This design was run with a modified .lib file in place of the original IHP SG13G2 PDK's. Gate delays, capacitances and power were changed (see the excerpt below), so these are not the results of the original IHP SG13G2. The PDK's .lef, .gds and wire RC files are unchanged.

**src/rtl/apb_rsp_pkg.sv**
```systemverilog
// apb_rsp_pkg: shared FSM state encoding and address decode helper for apb_reg_responder
package apb_rsp_pkg;
  typedef logic [1:0] state_t;
  localparam state_t IDLE  = 2'd0;
  localparam state_t WAIT  = 2'd1;
  localparam state_t READY = 2'd2;
  typedef struct packed {
    logic        in_range;
    logic        aligned;
    logic [31:0] idx;
  } dec_t;
  function automatic dec_t decode(input logic [63:0] addr, input logic [63:0] base,
                                  input int unsigned nregs, input int unsigned bytes,
                                  input int unsigned lsb);
    dec_t d;
    logic [63:0] off;
    off = addr - base;
    d.in_range = (addr >= base) && (off < 64'(nregs) * 64'(bytes));
    d.aligned  = (addr & (64'(bytes) - 64'd1)) == 64'd0;
    d.idx      = 32'(off >> lsb);
    return d;
  endfunction
endpackage

```
**src/rtl/apb_reg_responder_if.sv**
```systemverilog
// apb_reg_responder_if: APB bus signals seen from the completer side
interface apb_reg_responder_if #(
  parameter int ADDR_WIDTH = 32,
  parameter int DATA_WIDTH = 32
) ();
  logic                    psel_i;
  logic                    penable_i;
  logic [ADDR_WIDTH-1:0]   paddr_i;
  logic                    pwrite_i;
  logic [DATA_WIDTH-1:0]   pwdata_i;
  logic [DATA_WIDTH/8-1:0] pstrb_i;
  logic                    pready_o;
  logic [DATA_WIDTH-1:0]   prdata_o;
  logic                    pslverr_o;
  modport slave (
    input  psel_i, penable_i, paddr_i, pwrite_i, pwdata_i, pstrb_i,
    output pready_o, prdata_o, pslverr_o
  );
  modport master (
    output psel_i, penable_i, paddr_i, pwrite_i, pwdata_i, pstrb_i,
    input  pready_o, prdata_o, pslverr_o
  );
endinterface

```
**src/rtl/apb_rsp_regfile.sv**
```systemverilog
// apb_rsp_regfile: register bank with byte-strobe merge and per-register write pulse
module apb_rsp_regfile #(
  parameter int DATA_WIDTH = 32,
  parameter int NUM_REGS   = 8,
  parameter int IW         = 3
) (
  input  logic                           clk_i,
  input  logic                           arst_ni,
  input  logic                           we_i,
  input  logic [IW-1:0]                  idx_i,
  input  logic [DATA_WIDTH-1:0]          wdata_i,
  input  logic [DATA_WIDTH/8-1:0]        strb_i,
  output logic [NUM_REGS*DATA_WIDTH-1:0] regs_o,
  output logic [NUM_REGS-1:0]            wr_pulse_o
);
  logic [DATA_WIDTH-1:0] regs_q [NUM_REGS];
  logic [NUM_REGS-1:0]   wr_pulse_q;
  // commit a strobed write and raise the pulse for exactly one cycle
  always_ff @(posedge clk_i or negedge arst_ni) begin
    if (!arst_ni) begin
      for (int k = 0; k < NUM_REGS; k++) regs_q[k] <= '0;
      wr_pulse_q <= '0;
    end else begin
      wr_pulse_q <= '0;
      if (we_i) begin
        for (int b = 0; b < DATA_WIDTH/8; b++)
          if (strb_i[b]) regs_q[idx_i][b*8 +: 8] <= wdata_i[b*8 +: 8];
        wr_pulse_q[idx_i] <= 1'b1;
      end
    end
  end
  for (genvar k = 0; k < NUM_REGS; k++) begin : g_out
    assign regs_o[k*DATA_WIDTH +: DATA_WIDTH] = regs_q[k];
  end
  assign wr_pulse_o = wr_pulse_q;
endmodule

```
**src/rtl/apb_reg_responder.sv**
```systemverilog
// apb_reg_responder: APB completer over a register bank; wait states enabled by APB_RSP_WAIT_EN
module apb_reg_responder
  import apb_rsp_pkg::*;
#(
  parameter int                    ADDR_WIDTH  = 32,
  parameter int                    DATA_WIDTH  = 32,
  parameter int                    NUM_REGS    = 8,
  parameter logic [ADDR_WIDTH-1:0] BASE_ADDR   = '0,
  parameter int                    WAIT_CYCLES = 0
) (
  input  logic                           clk_i,
  input  logic                           arst_ni,
  apb_reg_responder_if.slave             bus,
  output logic [NUM_REGS*DATA_WIDTH-1:0] regs_o,
  output logic [NUM_REGS-1:0]            wr_pulse_o
);
  localparam int BYTES = DATA_WIDTH / 8;
  localparam int LSB   = BYTES > 1 ? $clog2(BYTES) : 0;
  localparam int IW    = NUM_REGS > 1 ? $clog2(NUM_REGS) : 1;
  state_t                state_q, state_d;
  logic                  err_q, err_d, wr_q, wr_d;
  logic [IW-1:0]         idx_q, idx_d;
  logic [DATA_WIDTH-1:0] wdata_q, wdata_d, prdata_q, prdata_d;
  logic [BYTES-1:0]      strb_q, strb_d;
  logic                  pready_q, pready_d, pslverr_q, pslverr_d;
  logic                  commit, go_rdy, idle;
  logic                  cur_err, cur_wr;
  logic [IW-1:0]         cur_idx;
  logic [DATA_WIDTH-1:0] cur_rdata;
  dec_t                  dec_in;
`ifdef APB_RSP_WAIT_EN
  localparam logic [7:0] WC = 8'(WAIT_CYCLES);
  logic [7:0]            cnt_q, cnt_d;
`endif
  assign dec_in    = decode(64'(bus.paddr_i), 64'(BASE_ADDR), NUM_REGS, BYTES, LSB);
  assign idle      = state_q == IDLE;
  assign cur_err   = idle ? !(dec_in.in_range && dec_in.aligned) : err_q;
  assign cur_wr    = idle ? bus.pwrite_i : wr_q;
  assign cur_idx   = idle ? dec_in.idx[IW-1:0] : idx_q;
  assign cur_rdata = regs_o[cur_idx*DATA_WIDTH +: DATA_WIDTH];
  // handshake FSM: latch at setup, optional wait countdown, complete in READY
  always_comb begin
    state_d   = state_q;
    err_d     = err_q;
    wr_d      = wr_q;
    idx_d     = idx_q;
    wdata_d   = wdata_q;
    strb_d    = strb_q;
    pready_d  = 1'b0;
    pslverr_d = 1'b0;
    prdata_d  = '0;
    commit    = 1'b0;
    go_rdy    = 1'b0;
`ifdef APB_RSP_WAIT_EN
    cnt_d     = cnt_q;
`endif
    case (state_q)
      IDLE: if (bus.psel_i && !bus.penable_i) begin
        err_d   = cur_err;
        wr_d    = bus.pwrite_i;
        idx_d   = dec_in.idx[IW-1:0];
        wdata_d = bus.pwdata_i;
        strb_d  = bus.pstrb_i;
`ifdef APB_RSP_WAIT_EN
        if (WC != 8'd0) begin
          state_d = WAIT;
          cnt_d   = WC;
        end else go_rdy = 1'b1;
`else
        go_rdy = 1'b1;
`endif
      end
`ifdef APB_RSP_WAIT_EN
      WAIT: if (!bus.psel_i) state_d = IDLE;
      else begin
        cnt_d  = cnt_q - 8'd1;
        go_rdy = cnt_q == 8'd1;
      end
`endif
      READY: if (!bus.psel_i) state_d = IDLE;
      else if (bus.penable_i) begin
        commit  = wr_q && !err_q;
        state_d = IDLE;
      end else begin
        pready_d  = 1'b1;
        pslverr_d = pslverr_q;
        prdata_d  = prdata_q;
      end
      default: state_d = IDLE;
    endcase
    if (go_rdy) begin
      state_d   = READY;
      pready_d  = 1'b1;
      pslverr_d = cur_err;
      prdata_d  = (!cur_wr && !cur_err) ? cur_rdata : '0;
    end
  end
  // state and registered outputs
  always_ff @(posedge clk_i or negedge arst_ni) begin
    if (!arst_ni) begin
      state_q   <= IDLE;
      err_q     <= 1'b0;
      wr_q      <= 1'b0;
      idx_q     <= '0;
      wdata_q   <= '0;
      strb_q    <= '0;
      pready_q  <= 1'b0;
      pslverr_q <= 1'b0;
      prdata_q  <= '0;
`ifdef APB_RSP_WAIT_EN
      cnt_q     <= '0;
`endif
    end else begin
      state_q   <= state_d;
      err_q     <= err_d;
      wr_q      <= wr_d;
      idx_q     <= idx_d;
      wdata_q   <= wdata_d;
      strb_q    <= strb_d;
      pready_q  <= pready_d;
      pslverr_q <= pslverr_d;
      prdata_q  <= prdata_d;
`ifdef APB_RSP_WAIT_EN
      cnt_q     <= cnt_d;
`endif
    end
  end
  assign bus.pready_o  = pready_q;
  assign bus.pslverr_o = pslverr_q;
  assign bus.prdata_o  = prdata_q;
  apb_rsp_regfile #(.DATA_WIDTH(DATA_WIDTH), .NUM_REGS(NUM_REGS), .IW(IW)) u_regfile (
    .clk_i      (clk_i),
    .arst_ni    (arst_ni),
    .we_i       (commit),
    .idx_i      (idx_q),
    .wdata_i    (wdata_q),
    .strb_i     (strb_q),
    .regs_o     (regs_o),
    .wr_pulse_o (wr_pulse_o)
  );
endmodule

```
**src/flat_wrapper.sv**
```systemverilog
// flat-port wrapper written by rule: the top's interface ports become plain ports
module apb_reg_responder_flat import apb_rsp_pkg::*;
#(
  parameter int                    ADDR_WIDTH  = 32,
  parameter int                    DATA_WIDTH  = 32,
  parameter int                    NUM_REGS    = 8,
  parameter logic [ADDR_WIDTH-1:0] BASE_ADDR   = '0,
  parameter int                    WAIT_CYCLES = 0
)
  (clk_i, arst_ni, regs_o, wr_pulse_o, bus_psel_i, bus_penable_i, bus_paddr_i, bus_pwrite_i, bus_pwdata_i, bus_pstrb_i, bus_pready_o, bus_prdata_o, bus_pslverr_o);
  apb_reg_responder_if #(.ADDR_WIDTH(ADDR_WIDTH), .DATA_WIDTH(DATA_WIDTH)) bus_i ();
  input  logic clk_i;
  input  logic arst_ni;
  output logic [NUM_REGS*DATA_WIDTH-1:0] regs_o;
  output logic [NUM_REGS-1:0] wr_pulse_o;
  input wire logic [$bits(bus_i.psel_i)-1:0] bus_psel_i;
  input wire logic [$bits(bus_i.penable_i)-1:0] bus_penable_i;
  input wire logic [$bits(bus_i.paddr_i)-1:0] bus_paddr_i;
  input wire logic [$bits(bus_i.pwrite_i)-1:0] bus_pwrite_i;
  input wire logic [$bits(bus_i.pwdata_i)-1:0] bus_pwdata_i;
  input wire logic [$bits(bus_i.pstrb_i)-1:0] bus_pstrb_i;
  output wire logic [$bits(bus_i.pready_o)-1:0] bus_pready_o;
  output wire logic [$bits(bus_i.prdata_o)-1:0] bus_prdata_o;
  output wire logic [$bits(bus_i.pslverr_o)-1:0] bus_pslverr_o;
  assign bus_i.psel_i = bus_psel_i;
  assign bus_i.penable_i = bus_penable_i;
  assign bus_i.paddr_i = bus_paddr_i;
  assign bus_i.pwrite_i = bus_pwrite_i;
  assign bus_i.pwdata_i = bus_pwdata_i;
  assign bus_i.pstrb_i = bus_pstrb_i;
  assign bus_pready_o = bus_i.pready_o;
  assign bus_prdata_o = bus_i.prdata_o;
  assign bus_pslverr_o = bus_i.pslverr_o;
  apb_reg_responder #(.ADDR_WIDTH(ADDR_WIDTH), .DATA_WIDTH(DATA_WIDTH), .NUM_REGS(NUM_REGS), .BASE_ADDR(BASE_ADDR), .WAIT_CYCLES(WAIT_CYCLES)) u_core (.clk_i(clk_i), .arst_ni(arst_ni), .bus(bus_i), .regs_o(regs_o), .wr_pulse_o(wr_pulse_o));
endmodule
```
**config.mk**
```make
export PLATFORM = ihp-sg13g2
export DESIGN_NAME = apb_reg_responder_flat
export DESIGN_NICKNAME = d
export VERILOG_FILES = /design/src/rtl/apb_rsp_pkg.sv /design/src/rtl/apb_reg_responder_if.sv /design/src/rtl/apb_rsp_regfile.sv /design/src/rtl/apb_reg_responder.sv /design/src/flat_wrapper.sv
export SDC_FILE = /design/constraint.sdc
export NUM_CORES = 1
export LEC_CHECK = 0
export ABC_AREA = 1
export BUFFER_PORTS_ARGS = -buffer_cell sg13g2_buf_1
export CAP_MARGIN = 20
export CORE_ASPECT_RATIO = 1.2
export CORE_MARGIN = 17
export CORE_UTILIZATION = 39
export DETAILED_ROUTE_END_ITERATION = 12
export LIB_FILES = /design/modified/sg13g2_stdcell_typ_1p20V_25C.lib
export PLACE_DENSITY = 0.72
export RECOVER_POWER = 50
export SKIP_CTS_REPAIR_TIMING = 1
export SYNTH_ARGS = -nofsm -noshare
export SYNTH_HDL_FRONTEND = slang
export SYNTH_SLANG_ARGS = --single-unit
```
**constraint.sdc**
```tcl
create_clock -name clk_i -period 1.7 [get_ports clk_i]
set_input_delay 0.34 -clock clk_i [delete_from_list [all_inputs] [get_ports clk_i]]
set_output_delay 0.34 -clock clk_i [all_outputs]
set_load 0.01 [all_outputs]
```
**ihp-sg13g2_excerpts/config.mk**
```make
# Some lines of ihp-sg13g2/config.mk
# The design's config.mk overrides what is set with ?=.
export DONT_USE_CELLS += \
sg13g2_lgcp_1 \
sg13g2_sighold \
sg13g2_slgcp_1 \
sg13g2_dfrbp_2
export IO_PLACER_V ?= Metal2
export IO_PLACER_H ?= Metal3
export CORE_MARGIN ?= 17.5
export PLACE_DENSITY ?= 0.65
export MIN_ROUTING_LAYER    ?= Metal2
export MAX_ROUTING_LAYER    ?= Metal5
```
**ihp-sg13g2_excerpts/tech.lef**
```lef
# Some lines of ihp-sg13g2/lef/sg13g2_tech.lef
LAYER Metal2
  TYPE ROUTING ;
  DIRECTION VERTICAL ;
  PITCH 0.48 ;
  WIDTH 0.20 ;
END Metal2
LAYER Metal3
  TYPE ROUTING ;
  DIRECTION HORIZONTAL ;
  PITCH 0.42 ;
  WIDTH 0.20 ;
END Metal3
LAYER Metal4
  TYPE ROUTING ;
  DIRECTION VERTICAL ;
  PITCH 0.48 ;
  WIDTH 0.20 ;
END Metal4
LAYER Metal5
  TYPE ROUTING ;
  DIRECTION HORIZONTAL ;
  PITCH 0.42 ;
  WIDTH 0.20 ;
END Metal5
# Some lines of ihp-sg13g2/lef/sg13g2_stdcell.lef
SITE CoreSite
  CLASS CORE ;
  SIZE 0.48 BY 3.78 ;
END CoreSite
```
**ihp-sg13g2_excerpts/setRC.tcl**
```tcl
# Some lines of ihp-sg13g2/setRC.tcl
# Resistance in kohm and capacitance in pF, per um of wire. Final timing uses extracted values instead.
set_layer_rc -layer Metal2 -resistance 2.53519E-03 -capacitance 1.69121E-04
set_layer_rc -layer Metal3 -resistance 1.54329E-03 -capacitance 1.82832E-04
set_layer_rc -layer Metal4 -resistance 6.31424E-04 -capacitance 1.66454E-04
set_layer_rc -layer Metal5 -resistance 6.84051E-04 -capacitance 8.57431E-05
set_wire_rc -signal -resistance 2.07259E-03 -capacitance 1.73072E-04
set_wire_rc -clock -resistance 2.48603E-03 -capacitance 1.44812E-04
```
**ihp-sg13g2_excerpts/modified/cells.lib**
```liberty
/* modified .lib (not the original values) */
/* Excerpt of the modified library that the flow read. Cells: for some kinds of gate, the type with
   the most instances after synthesis (run 1). Some cells of the worst setup path after layout (run
   1) are included. Some of that path's arcs have their delay table, with only the index points near
   the path's slews and loads. Of an arc's conditions, only those that set its delay on the path are
   kept. The other tables are samples, cut to their first index points. Everything else is left out.
   */
/* /design/modified/sg13g2_stdcell_typ_1p20V_25C.lib (modified) */
library (sg13g2_stdcell_typ_1p20V_25C) {
  delay_model : table_lookup;
  capacitive_load_unit (1,pf);
  leakage_power_unit : "1pW";
  time_unit : "1ns";
  voltage_unit : "1V";
  nom_voltage : 1.2;
  power_lut_template (POWER_7x7ds1) {
    variable_1 : input_transition_time;
    variable_2 : total_output_net_capacitance;
  }
  lu_table_template (TIMING_DELAY_7x7ds1) {
    variable_1 : input_net_transition;
    variable_2 : total_output_net_capacitance;
  }
  power_lut_template (passive_POWER_7x1ds1) {
    variable_1 : input_transition_time;
  }
  cell (sg13g2_a21oi_1) {
    area : 9.072;
    cell_leakage_power : 154.544;
    pin (Y) {
      direction : "output";
      function : "!((A1*A2)+B1)";
      timing () {
        related_pin : "A1";
        timing_sense : negative_unate;
        timing_type : combinational;
        cell_rise (TIMING_DELAY_7x7ds1) {
          index_1 ("0.0186, 0.0966, 0.174");
          index_2 ("0.001, 0.0234");
          values ( \
            "0.0281461, 0.107222", \
            "0.0435887, 0.126697", \
            "0.052042, 0.143071" \
          );
        }
      }
    }
    pin (A1) {
      direction : "input";
      capacitance : 0.00370712;
    }
    pin (A2) {
      direction : "input";
      capacitance : 0.00375087;
    }
    pin (B1) {
      direction : "input";
      capacitance : 0.0035403;
    }
  }
  cell (sg13g2_buf_1) {
    area : 7.2576;
    cell_leakage_power : 154.444;
    pin (X) {
      direction : "output";
      function : "A";
      timing () {
        related_pin : "A";
        timing_sense : positive_unate;
        timing_type : combinational;
        cell_fall (TIMING_DELAY_7x7ds1) {
          index_1 ("0.0186, 0.0966");
          index_2 ("0.0234, 0.039");
          values ( \
            "0.0701292, 0.0928031", \
            "0.0923884, 0.115105" \
          );
        }
      }
    }
    pin (A) {
      direction : "input";
      capacitance : 0.00344035;
    }
  }
  cell (sg13g2_dfrbpq_1) {
    area : 48.9888;
    cell_leakage_power : 740.248;
    pin (Q) {
      direction : "output";
      function : "IQ";
      timing () {
        related_pin : "CLK";
        timing_sense : non_unate;
        timing_type : rising_edge;
        cell_rise (TIMING_DELAY_7x7ds1) {
          index_1 ("0.0186, 0.0966, 0.174");
          index_2 ("0.0234, 0.039, 0.0648");
          values ( \
            "0.172814, 0.2066, 0.262659", \
            "0.202568, 0.236445, 0.292224", \
            "0.222495, 0.256363, 0.312134" \
          );
        }
      }
    }
    pin (CLK) {
      direction : "input";
      capacitance : 0.00368367;
      internal_power () {
        rise_power (passive_POWER_7x1ds1) {
          index_1 ("0.0186, 0.0966");
          values ( \
            "0.0145818, 0.0140719" \
          );
        }
      }
    }
    pin (D) {
      direction : "input";
      capacitance : 0.00188809;
    }
    pin (RESET_B) {
      direction : "input";
      capacitance : 0.00676526;
    }
    ff (IQ,IQN) {
      clear : "RESET_B'";
      clocked_on : "CLK";
      next_state : "D";
    }
  }
  cell (sg13g2_inv_1) {
    area : 5.4432;
    cell_leakage_power : 101.435;
    pin (Y) {
      direction : "output";
      function : "!(A)";
      timing () {
        related_pin : "A";
        timing_sense : negative_unate;
        timing_type : combinational;
        cell_fall (TIMING_DELAY_7x7ds1) {
          index_1 ("0.174, 0.3294");
          index_2 ("0.039, 0.0648, 0.108");
          values ( \
            "0.211866, 0.280647, 0.386612", \
            "0.280755, 0.36423, 0.48354" \
          );
        }
      }
    }
    pin (A) {
      direction : "input";
      capacitance : 0.00289612;
    }
  }
  cell (sg13g2_mux2_1) {
    area : 18.144;
    cell_leakage_power : 337.484;
    pin (X) {
      direction : "output";
      function : "(!S*A0)+(S*A1)";
      timing () {
        related_pin : "A0";
        timing_sense : positive_unate;
        timing_type : combinational;
        cell_rise (TIMING_DELAY_7x7ds1) {
          index_1 ("0.0186, 0.0966");
          index_2 ("0.001, 0.0234");
          values ( \
            "0.06221, 0.117818", \
            "0.0901744, 0.146045" \
          );
        }
      }
    }
    pin (A0) {
      direction : "input";
      capacitance : 0.00314202;
    }
    pin (A1) {
      direction : "input";
      capacitance : 0.00325961;
    }
    pin (S) {
      direction : "input";
      capacitance : 0.00570685;
    }
  }
  cell (sg13g2_nand2_1) {
    area : 7.2576;
    cell_leakage_power : 128.368;
    pin (Y) {
      direction : "output";
      function : "!(A*B)";
      internal_power () {
        related_pin : "B";
        rise_power (POWER_7x7ds1) {
          index_1 ("0.0186, 0.0966");
          index_2 ("0.001, 0.0234, 0.039");
          values ( \
            "0.00306904, 0.00330117, 0.00326234", \
            "0.00282902, 0.00308699, 0.00309517" \
          );
        }
      }
    }
    pin (A) {
      direction : "input";
      capacitance : 0.00303023;
    }
    pin (B) {
      direction : "input";
      capacitance : 0.00312703;
    }
  }
  cell (sg13g2_nand2_2) {
    area : 10.8864;
    pin (Y) {
      direction : "output";
      function : "!(A*B)";
      timing () {
        related_pin : "A";
        timing_sense : negative_unate;
        timing_type : combinational;
        cell_fall (TIMING_DELAY_7x7ds1) {
          index_1 ("0.0966, 0.174, 0.3294");
          index_2 ("0.001, 0.0468");
          values ( \
            "0.0306584, 0.107028", \
            "0.0380894, 0.129681", \
            "0.0480914, 0.165323" \
          );
        }
      }
    }
    pin (A) {
      direction : "input";
      capacitance : 0.0058712;
    }
    pin (B) {
      direction : "input";
      capacitance : 0.00599879;
    }
  }
  cell (sg13g2_nor2_1) {
    area : 7.2576;
    cell_leakage_power : 104.484;
    pin (Y) {
      direction : "output";
      function : "!(A+B)";
      timing () {
        related_pin : "A";
        timing_sense : negative_unate;
        timing_type : combinational;
        cell_rise (TIMING_DELAY_7x7ds1) {
          index_1 ("0.0186, 0.0966, 0.174");
          index_2 ("0.039, 0.0648");
          values ( \
            "0.157618, 0.246527", \
            "0.176473, 0.265742", \
            "0.193456, 0.282784" \
          );
        }
      }
    }
    pin (A) {
      direction : "input";
      capacitance : 0.00453061;
    }
    pin (B) {
      direction : "input";
      capacitance : 0.0043494;
    }
  }
  cell (sg13g2_o21ai_1) {
    area : 9.072;
    cell_leakage_power : 159.566;
    pin (Y) {
      direction : "output";
      function : "!((A1+A2)*B1)";
      timing () {
        related_pin : "B1";
        timing_sense : negative_unate;
        timing_type : combinational;
        when : "(!A1 * A2)";
        cell_fall (TIMING_DELAY_7x7ds1) {
          index_1 ("0.0186, 0.0966");
          index_2 ("0.001, 0.0234");
          values ( \
            "0.0195408, 0.0802694", \
            "0.032844, 0.105539" \
          );
        }
      }
      internal_power () {
        related_pin : "B1";
        rise_power (POWER_7x7ds1) {
          index_1 ("0.0186, 0.0966");
          index_2 ("0.001, 0.0234, 0.039");
          values ( \
            "0.00208863, 0.002722, 0.0027126", \
            "0.00189948, 0.00243091, 0.00247898" \
          );
        }
      }
    }
    pin (A1) {
      direction : "input";
      capacitance : 0.00512476;
    }
    pin (A2) {
      direction : "input";
      capacitance : 0.00507771;
    }
    pin (B1) {
      direction : "input";
      capacitance : 0.00487864;
    }
  }
}
```
The following results are with the modified .lib, not the original.
# == Yosys cells after proc, flatten, opt, wreduce, memory -nomap -nowiden ==
# Index checks and enable logic that the tools add are counted.
# W data, S select, Z words.
# totals
output_inout_bits,298
ff_bits,341
inputBits,73
word_cells,90
# op_classes
n_bitwise,1
shift,1
magnitude_cmp,5
reduce_logical,15
mux,47
eq_ne,3
# op_table
op,n
$mux W256,7
$bwmux W256,4
$demux W32 S3,4
$shiftx A256 B9 Y32,1
$mux W32,6
$logic_not A64 Y1,1
$lt A32 B6 Y1 const B,1
$mux W24,1
$mux W1,16
$mux W16,1
$mux W8,2
$logic_and A1 B1 Y1,6
$mux W2,3
$logic_not A1 Y1,5
$ge A4 B4 Y1 const B,1
$lt A3 B4 Y1 const B,1
$lt A4 B1 Y1 const B,1
$ne A4 B3 Y1 const B,1
$not A3 Y4,1
$pmux W2 S2,1
$reduce_and A2 Y1,2
$demux W1 S3,1
$ge A3 B1 Y1 const B,1
$mux W3,1
3 further kinds,3

# == Longest topological paths before layout ==
# Gate-level depths: netlist (run 1).
# depth
word_depth,16
ltp_mapped,15
mapped_depth_nobuf,10

# == Cells and area by module ==
# From an unflattened synthesis (run 1), not the netlist that was laid out.
# hier_totals
cells_unflattened,2189
hier_area_um2,32797.1
# by_module_without_submodules
mod,area_each_um2,cells_per_inst,n_inst,seq_area_each_um2
apb_rsp_regfile,20814.8,1168,1,12933.0
apb_reg_responder,11982.3,1021,1,3723.1

# == Worst setup path before layout (run 1) ==
# Ideal clock, no wire load.
# synth_path
path_type,input-to-reg
startpoint,input port bus_psel_i
endpoint,register u_core.u_regfile.regs_q (netlist bit u_core.u_regfile.regs_o[198])
arrival_time_ns,0.826
setup_time_ns,0.096
path_buffers,3
t_required_ns,1.604
stages,8
slack_ns,0.779
path_cell_list,nand3_1 -> nor2_2 -> buf_2 -> nand3_1 -> buf_2 -> buf_2 -> nand2_1 -> o21ai_1
# synth_via
elab_chain_len,2
# synth_rtl
item,line_no,text
start: declaration,flat_wrapper.sv:16,input wire logic [$bits(bus_i.psel_i)-1:0] bus_psel_i;
$mux W1,apb_reg_responder.sv:80,READY: if (!bus.psel_i) state_d = IDLE;
$mux W1,apb_reg_responder.sv:57,case (state_q)
end signal: indexed assignment,apb_rsp_regfile.sv:27,if (strb_i[b]) regs_q[idx_i][b*8 +: 8] <= wdata_i[b*8 +: 8];
end: declaration,apb_rsp_regfile.sv:16,logic [DATA_WIDTH-1:0] regs_q [NUM_REGS];
# Every way passes these cells.
# A chain may end at the register's enable or synchronous reset.

# == Worst setup path in the final report (run 1) ==
# layout_path
startpoint,register u_core.state_q[1]
endpoint,register u_core.u_regfile.regs_q (netlist bit u_core.u_regfile.regs_o[89])
# layout_via
elab_chain_len,2
# layout_rtl
item,line_no,text
start: declaration,apb_reg_responder.sv:20,"state_t state_q, state_d;"
start signal: assignment,apb_reg_responder.sv:114,state_q <= state_d;
$eq A2 B2 Y1,apb_reg_responder.sv:57,
$mux W1,apb_reg_responder.sv:57,
# Every way passes these cells.

# == Use of the excerpt's cells after synthesis (run 1) ==
# synth_cell_usage
cell,n,total_area_um2
nand2_1,554,4020.7
dfrbpq_1,340,16656.2
o21ai_1,260,2358.7
inv_1,176,958.0
nor2_1,55,399.2
buf_1,46,333.8
a21oi_1,36,326.6
nand2_2,26,283.0
mux2_1,3,54.4
other types (13),479,4706.6
total,1975,30097.3

# == Slew, load and delay along the final worst setup path (run 1) ==
# Extracted parasitics: loads include the wires, and delays are computed at the effective capacitance, not at the whole load.
# layout_launch
path_type,reg-to-reg
launch_clock_arrival_ns,0.1974
# layout_arcs
cell,pins,edge_in_out,wire_delay_in_ns,in_slew_ns,load_cap_pF,cell_delay_ns,t_out_ns
dfrbpq_1,CLK->Q,rise->rise,0.0000,0.0167,0.0506,0.2300,0.4274
nand2_2,B->Y,rise->fall,0.0011,0.1635,0.0092,0.0579,0.4864
nor2_1,A->Y,fall->rise,0.0001,0.0338,0.0394,0.1621,0.6487
inv_1,A->Y,rise->fall,0.0007,0.1998,0.0474,0.2461,0.8955
nor2_1,B->Y,fall->rise,0.0007,0.1911,0.0462,0.2254,1.1217
nand2_2,A->Y,rise->fall,0.0003,0.2361,0.0253,0.0958,1.2178
buf_1,A->X,fall->fall,0.0003,0.0767,0.0345,0.1023,1.3205
buf_1,A->X,fall->fall,0.0009,0.0732,0.0355,0.1030,1.4243
nand2_1,A->Y,fall->rise,0.0005,0.0752,0.0066,0.0366,1.4614
o21ai_1,B1->Y,rise->fall,0.0000,0.0290,0.0029,0.0265,1.4879
# layout_capture
arrival_time_ns,1.4880
t_required_ns,1.8048
slack_ns,0.3168

The following results are with the modified .lib, not the original.
==> results.json, run 1 <==
{
  "rr_worst_depth": 9,
  "drt-total-wl_mm": 82.8,
  "final-hold-violation-count": 0,
  "grt_max_degree": 9,
  "vias_per_cell": 6.19,
  "final_area_um2": 36200,
  "synth.distinct_cells": 22,
  "initialDrtViolationCount": 1130,
  "dr.pass1.iters": 5,
  "synthFlopType": "dfrbpq_1",
  "die_w_um": 288,
  "vias": 15800,
  "hold_path.class": "reg2reg",
  "crit_start": "u_core.state_q[1]",
  "p_per_area_nw_per_um2": 735,
  "ir_worst_vdd_mv": 15.9,
  "fmax_mhz": 723,
  "final_common_cell": "buf_1",
  "path_clk_slew_ns": 0.02,
  "ios": 371,
  "drv_fanout": 0,
  "rows": 80,
  "clockBufferDepth": 3,
  "synth-seq-cells": 340,
  "outcome": "finished, final reports clean",
  "drive_gt1_share_pct": 4.18,
  "htreeDepth": 3,
  "endpoint": "u_core.u_regfile.regs_o[89]",
  "antenna_found_initial": 0,
  "setup_violations": 0,
  "finalCritPeriodShare_pct": 81.4,
  "ant_nets": 0,
  "critical_path_class": "reg2reg",
  "min_period_ns": 1.38,
  "grt_overflow_total": 0,
  "dieHeight_um": 338,
  "placed_area_um2": 33600,
  "fin_skew_ns": 0.00557,
  "ys_seq_area_share_pct": 55.3,
  "root_buffer": "buf_16",
  "first_global_vias": 15400,
  "cts_buffers": 52,
  "r2r_end": "u_core.u_regfile.regs_o[89]",
  "relSlewSlack_pct": 84.6,
  "area_growth_pct": 20.2,
  "dieArea_um2": 97300,
  "startpoint_type": "register",
  "grt_usage_pct": 10.9,
  "syn-num-nets": 2048,
  "power.leakage_nw": 2760,
  "power_mw": 26.6,
  "synth_cells": 1975,
  "avgSynthCellArea_um2": 15.2,
  "gp_congestion": 0.555,
  "num_tap_cells": 0,
  "wl_per_cell_um": 32.4,
  "drcViolationCount": 0,
  "crit_required_ns": 1.80,
  "crit_path_end_kind": "register",
  "r2r_start": "u_core.state_q[1]",
  "critPathArrivalTime_ns": 1.49,
  "core_um2": 76500,
  "hpwl_mm": 67.1,
  "antenna_cells": 0,
  "fin_tns_setup_ns": 0,
  "initial_utilization_pct": 39.3,
  "synthesis.area_um2": 30100,
  "post-route-util_pct": 47.3,
  "ys_warn_count": 1,
  "cts_sinks": 340,
  "fin_nets": 2628,
  "holdWs_ns": 0.212,
  "worst_pin_slew_ns": 0.385,
  "insertion_delay_ns": 0.20,
  "crit_fanout": 8,
  "layout_common_cells": "639 x buf_1, 554 x nand2_1, 340 x dfrbpq_1",
  "cts_tree": "built",
  "drv_cap": 0,
  "r2r_slack_ns": 0.32,
  "slew_viol_final": 0,
  "grt_first_pass_wirelength_mm": 120,
  "port_buffers": 370,
  "rsz0062_at_grt": "false"
}
==> area by class of cell <==
cell class	count	area, um^2
fill	4516	40300
sequential	340	16700
multi-input combinational	1328	11100
timing repair buffer	650	4770
clock buffer	58	2610
inverter	183	1010
==> flip-flops by register name, indices dropped and copies added, names as in the netlist <==
register / flops
u_core.bus.pready_o: 1
u_core.bus.pslverr_o: 1
u_core.u_regfile.wr_pulse_o: 8
u_core.wdata_q: 32
u_core.wr_q: 1
u_core.err_q: 1
u_core.state_q: 1
u_core.bus.prdata_o: 32
u_core.strb_q: 4
u_core.idx_q: 3
u_core.u_regfile.regs_o: 256
==> worst max-delay path, stage by stage, from the launching register on <==
cell and delay (ns):
dfrbpq_1 0.23, nand2_2 0.06, nor2_1 0.16, inv_1 0.25, nor2_1 0.23, nand2_2 0.10
buf_1 0.10, buf_1 0.10, nand2_1 0.04, o21ai_1 0.03
==> how the worst min path moves through the flow <==
stage          slack, ns                      endpoint  cells past startpoint               startpoint
5_1_grt             0.20             u_core.state_q[1]                      2            bus_penable_i
4_1_cts             0.19             u_core.state_q[1]                      2            bus_penable_i
3_5_place_dp        0.21       u_core.bus.prdata_o[29]                      2  u_core.bus.prdata_o[29]
3_3_place_gp        0.21       u_core.bus.prdata_o[23]                      2  u_core.bus.prdata_o[23]
2_1_floorplan       0.21  u_core.u_regfile.regs_o[184]                      2       u_core.wdata_q[24]
6_report            0.21       u_core.bus.prdata_o[27]                      2  u_core.bus.prdata_o[27]
==> per-stage QoR <==
step                      setup WS [ns]  cells
after floorplan                   0.779   1975
after global placement            0.284   2501
after detailed placement          0.279   2501
after CTS                         0.398   2559
after global routing              0.183   2559
final                             0.317   2559
==> cells in the mapped netlist, types with 7 or more instances <==
cell      instances  share of area [%]
buf_4            33                1.6
o21ai_1         260                7.8
nand3_1         253                7.6
nand2_1         554                 13
nor2_2            7               0.25
nand2_2          26               0.94
inv_1           176                3.2
nand2b_1         90                2.7
buf_2            42                1.3
nand3b_1         32                1.4
buf_1            46                1.1
a21oi_1          36                1.1
dfrbpq_1        340                 55
nor2_1           55                1.3
==> kinds of logic (layout without fill, tap and decap cells) <==
| family | count (synthesis) | after routing | share of synthesized area [%] |
|---|---|---|---|
| mux | 3 | 3 | 0.181 |
| simple gates | 1029 | 1029 | 28.0 |
| compound gates | 296 | 296 | 8.92 |
| flops | 340 | 340 | 55.3 |
| buf+inv | 307 | 891 | 7.59 |
==> report_power, final <==
part | switching (mW) | internal [mW]
Clock | 3.17 | 4.89
Sequential | 0.414 | 15.4
Combinational | 1.63 | 1.04
Total | 5.21 | 21.4
==> layer usage <==
metal | vias up | global-route usage (%) | wire length (um)
Metal1 | 7806 | - | -
Metal5 | - | 0 | 22
Metal3 | 628 | 16.2 | 34700
Metal2 | 7392 | 28.1 | 43600
Metal4 | 4 | 0.488 | 4420
Note: power is estimated with default switching activity, not from simulation.
==> run 2: changes to the inputs <==
- PLACE_DENSITY: 0.72 -> 0.74
- clock period: 1.7 -> 1.2 ns (I/O delays scaled with it)
The following results are with the modified .lib, not the original.
==> results.json, run 2 (synthesized netlist as in run 1, its figures left out) <==
{
  "holdPathEnd": "u_core.state_q[1]",
  "fin_skew_ns": 0.00590,
  "crit_fanout": 8,
  "startpoint_type": "register",
  "dr.pass1.iters": 5,
  "cts_sinks": 340,
  "gp_congestion": 0.553,
  "critPathArrivalTime_ns": 1.20,
  "initialDrtViolationCount": 1212,
  "fin_cells": 2581,
  "initial_utilization_pct": 39.3,
  "r2r_end": "u_core.bus.prdata_o[3]",
  "drt-total-wl_mm": 82.2,
  "r2r_slack_ns": 0.10,
  "power_mw": 37.7,
  "final_common_cell": "buf_1",
  "ff_latch_area_um2": 16700,
  "hpwl_mm": 66.3,
  "grt_first_pass_wirelength_mm": 119,
  "pre_cts_slack_ns": 0.0509,
  "path_clk_slew_ns": 0.02,
  "wl_per_cell_um": 31.8,
  "cts_buffers": 52,
  "min_period_ns": 1.10,
  "power.leakage_nw": 2760,
  "ir_worst_vdd_mv": 25.8,
  "grt_usage_pct": 10.8,
  "core_um2": 76500,
  "crit_required_ns": 1.30,
  "root_buffer": "buf_16",
  "htreeDepth": 3,
  "setup_violations": 0,
  "port_buffers": 370,
  "dp_cells": 2523,
  "num-fill-cells": 4491,
  "fmax_mhz": 911,
  "insertion_delay_ns": 0.20,
  "multi_input_area_um2": 11200,
  "final-hold-violation-count": 0,
  "antenna_cells": 0,
  "drive_gt1_share_pct": 5.35,
  "drv_fanout": 0,
  "vias_per_cell": 6.16,
  "antenna_found_initial": 1,
  "cts_tree": "built",
  "ios": 371,
  "outcome": "finished, final reports clean",
  "min_path_cells": 2,
  "slew_viol_final": 0,
  "drv_cap": 0,
  "dieArea_um2": 97300,
  "drcViolationCount": 0,
  "die_w_um": 288,
  "critical_path_class": "reg2reg",
  "ant_nets": 0,
  "rsz0062_at_grt": "false",
  "hold_path.class": "in2reg",
  "grt_overflow_total": 0,
  "worst_pin_slew_ns": 0.254,
  "rows": 80,
  "layout_setup_ws_ns": 0.102,
  "area_growth_pct": 21.4,
  "finalCritPeriodShare_pct": 91.5,
  "fin_nets": 2650,
  "crit_path_end_kind": "register",
  "r2r_start": "u_core.state_q[1]",
  "fin_tns_setup_ns": 0,
  "p_per_area_nw_per_um2": 1030,
  "clockBufferDepth": 3,
  "rr_worst_depth": 14,
  "dieHeight_um": 338,
  "num_tap_cells": 0,
  "first_global_vias": 15200,
  "largest_reg_flops": 256,
  "relSlewSlack_pct": 89.9,
  "hp-start": "bus_penable_i",
  "grt_max_degree": 9,
  "vias": 15900,
  "layout_common_cells": "634 x buf_1, 554 x nand2_1, 340 x dfrbpq_1"
}
run 2: area by class of cell:
| cell class | instances | share of cell area, % |
|---|---|---|
| clock buffer | 58 | 7.14 |
| multi-input combinational | 1328 | 30.5 |
| timing repair buffer | 672 | 14.0 |
| sequential | 340 | 45.6 |
| inverter | 183 | 2.79 |
run 2: critical path, cell delays in order, from the launching register on:
cell and delay [ns]:
dfrbpq_1 0.24, inv_2 0.07, nand2_1 0.06, nand2_1 0.06, buf_8 0.07, buf_1 0.06, buf_1 0.11, buf_2 0.10
nand2_1 0.03, nand3_1 0.05, nand2_1 0.04, nand2_1 0.03, nand2_1 0.03, nand2_1 0.04, nand2_1 0.02
run 2: where the power goes:
group / total, mW / internal [mW] / switching, mW
combinational: 3.84 / 1.53 / 2.30
clock: 11.4 / 6.93 / 4.45
sequential: 22.5 / 21.9 / 0.574
total: 37.7 / 30.3 / 7.33
run 2: metrics by stage:
step / util [%] / hold WS [ns] / cell area (um^2)
2_1_floorplan: - / 0.209 / 30100
3_3_place_gp: 44.4 / 0.207 / 34000
3_5_place_dp: 44.4 / 0.207 / 34000
4_1_cts: 47.9 / 0.0994 / 36600
5_1_grt: 47.8 / 0.104 / 36500
6_report: 47.8 / 0.145 / 36500
run 2: how the worst max path moves through the flow:
stage | start | endpoint | slack, ns | cells past startpoint
after CTS | u_core.state_q[1] | u_core.bus.prdata_o[3] | 0.09 | 14
after floorplan | bus_psel_i | u_core.u_regfile.regs_o[198] | 0.38 | 8
after global routing | u_core.state_q[1] | u_core.bus.prdata_o[7] | 0.02 | 14
after detailed placement | bus_paddr_i[2] | u_core.bus.prdata_o[3] | 0.05 | 14
final | u_core.state_q[1] | u_core.bus.prdata_o[3] | 0.10 | 14
after global placement | bus_penable_i | u_core.u_regfile.regs_o[194] | 0.08 | 8
run 2: per-layer routing:
| metal | routed length, um | global-route usage, % | vias up |
|---|---|---|---|
| Metal5 | 93 | 0 | - |
| Metal4 | 4830 | 0.527 | 16 |
| Metal3 | 34600 | 16.0 | 634 |
| Metal2 | 42700 | 27.7 | 7418 |
| Metal1 | - | - | 7831 |
==> run 3: changes to the inputs <==
- PLACE_DENSITY: 0.74 -> 0.72
- clock period: 1.2 -> 1.1 ns (I/O delays scaled with it)
The following results are with the modified .lib, not the original.
==> results.json, run 3 (synthesized netlist as in run 1, its figures left out) <==
{
  "cts_tree": "built",
  "fmax_mhz": 977,
  "min_period_ns": 1.02,
  "dieHeight_um": 338,
  "ant_nets": 0,
  "gp_congestion": 0.561,
  "power.leakage_nw": 2750,
  "slew_viol_final": 0,
  "area_growth_pct": 22.2,
  "final_common_cell": "buf_1",
  "insertion_delay_ns": 0.20,
  "initialDrtViolationCount": 1100,
  "critPathArrivalTime_ns": 1.13,
  "final-hold-violation-count": 0,
  "grt_usage_pct": 10.9,
  "power_mw": 41.2,
  "fin_tns_setup_ns": 0,
  "rows": 80,
  "final_area_um2": 36800,
  "grt_max_degree": 9,
  "antenna_cells": 0,
  "crit_fanout": 8,
  "r2r_end": "u_core.u_regfile.regs_o[187]",
  "htreeDepth": 3,
  "rsz0062_at_grt": "true",
  "vias_per_cell": 6.15,
  "hold_path.class": "in2reg",
  "crit_required_ns": 1.21,
  "dr.pass1.iters": 5,
  "port_buffers": 370,
  "fin_skew_ns": 0.00762,
  "ir_worst_vdd_mv": 16.2,
  "antenna_found_initial": 0,
  "multi_input_area_um2": 11200,
  "relSlewSlack_pct": 88.0,
  "r2r_slack_ns": 0.08,
  "critPathMaxStageDelay_ns": 0.24,
  "p_per_area_nw_per_um2": 1120,
  "holdWs_ns": 0.120,
  "wl_per_cell_um": 32.1,
  "startpoint_type": "register",
  "drv_fanout": 0,
  "rr_worst_depth": 6,
  "min_path_cells": 2,
  "grt_overflow_total": 0,
  "r2r_start": "u_core.idx_q[0]",
  "first_global_vias": 15300,
  "post-route-util_pct": 48.1,
  "hpwl_mm": 66.5,
  "placed_area_um2": 34300,
  "crit_path_end_kind": "register",
  "largest_reg_flops": 256,
  "worst_pin_slew_ns": 0.301,
  "initial_utilization_pct": 39.3,
  "drive_gt1_share_pct": 6.54,
  "vias": 15900,
  "cts_buffers": 52,
  "holdPathEnd": "u_core.state_q[1]",
  "drv_cap": 0,
  "dieArea_um2": 97300,
  "cts_sinks": 340,
  "worst_path_max_delay_cell": "nor3_1",
  "root_buffer": "buf_16",
  "ios": 371,
  "hp-start": "bus_penable_i",
  "num_tap_cells": 0,
  "grt_first_pass_wirelength_mm": 121,
  "clockBufferDepth": 3,
  "cp_cell_sequence": "inv_2, nor3_1, nor2b_2, nor2b_1, buf_1, o21ai_1",
  "layout_common_cells": "609 x buf_1, 554 x nand2_1, 339 x dfrbpq_1",
  "ff_latch_area_um2": 16700,
  "setup_violations": 0,
  "fin_nets": 2655,
  "critical_path_class": "reg2reg",
  "outcome": "finished, final reports clean",
  "path_clk_slew_ns": 0.02,
  "num-fill-cells": 4466,
  "die_w_um": 288,
  "drt-total-wl_mm": 83.1,
  "finalCritPeriodShare_pct": 93.1,
  "drcViolationCount": 0,
  "core_um2": 76500
}
## run 3: cell count changes in the layout (fill, tap and decap cells not counted), sizes merged
cell  delta
buf      +5
## run 3: worst max-delay path by stage
stage          slack (ns)                      endpoint              start  cells after the start
3_3_place_gp         0.04        u_core.bus.prdata_o[5]  u_core.state_q[1]                     12
2_1_floorplan        0.30  u_core.u_regfile.regs_o[198]         bus_psel_i                      8
4_1_cts              0.03        u_core.bus.prdata_o[7]  u_core.state_q[1]                     12
3_5_place_dp         0.02  u_core.u_regfile.regs_o[184]         bus_psel_i                      9
6_report             0.08  u_core.u_regfile.regs_o[187]    u_core.idx_q[0]                      6
5_1_grt             -0.02  u_core.u_regfile.regs_o[191]    u_core.idx_q[0]                      6
## run 3: cell type report
| type | instances | area share, % |
|---|---|---|
| inverter | 183 | 2.77 |
| multi-input combinational | 1328 | 30.3 |
| clock buffer | 58 | 7.09 |
| sequential | 340 | 45.3 |
| timing repair buffer | 677 | 14.5 |
## run 3: stage by stage
stage	std cells	setup WS [ns]
finish	2586	0.0764
global route	2586	-0.0193
CTS	2586	0.0281
detailed placement	2528	0.0151
global placement	2528	0.0378
floorplan	1975	0.299
## run 3: power by group
group / switching (mW) / internal, mW
combinational: 2.56 / 1.70
sequential: 0.648 / 23.9
clock: 4.87 / 7.56
total: 8.08 / 33.1
## run 3: worst max-delay path: cells and delay by family, from the launching register on
| kind | cells | cell delay (ns) |
|---|---|---|
| flip-flops | 1 | 0.20 |
| AO/OA/AOI/OAI | 1 | 0.06 |
| buffers and inverters | 2 | 0.24 |
| AND/OR/NAND/NOR | 3 | 0.42 |
## run 3: metal layers
metal   vias to the layer above  GRT usage [%]  wire length, um
Metal1                     7847              -                -
Metal2                     7458           28.8            44300
Metal3                      581           15.9            34500
Metal4                        6          0.369             4220
Metal5                        -              0               11
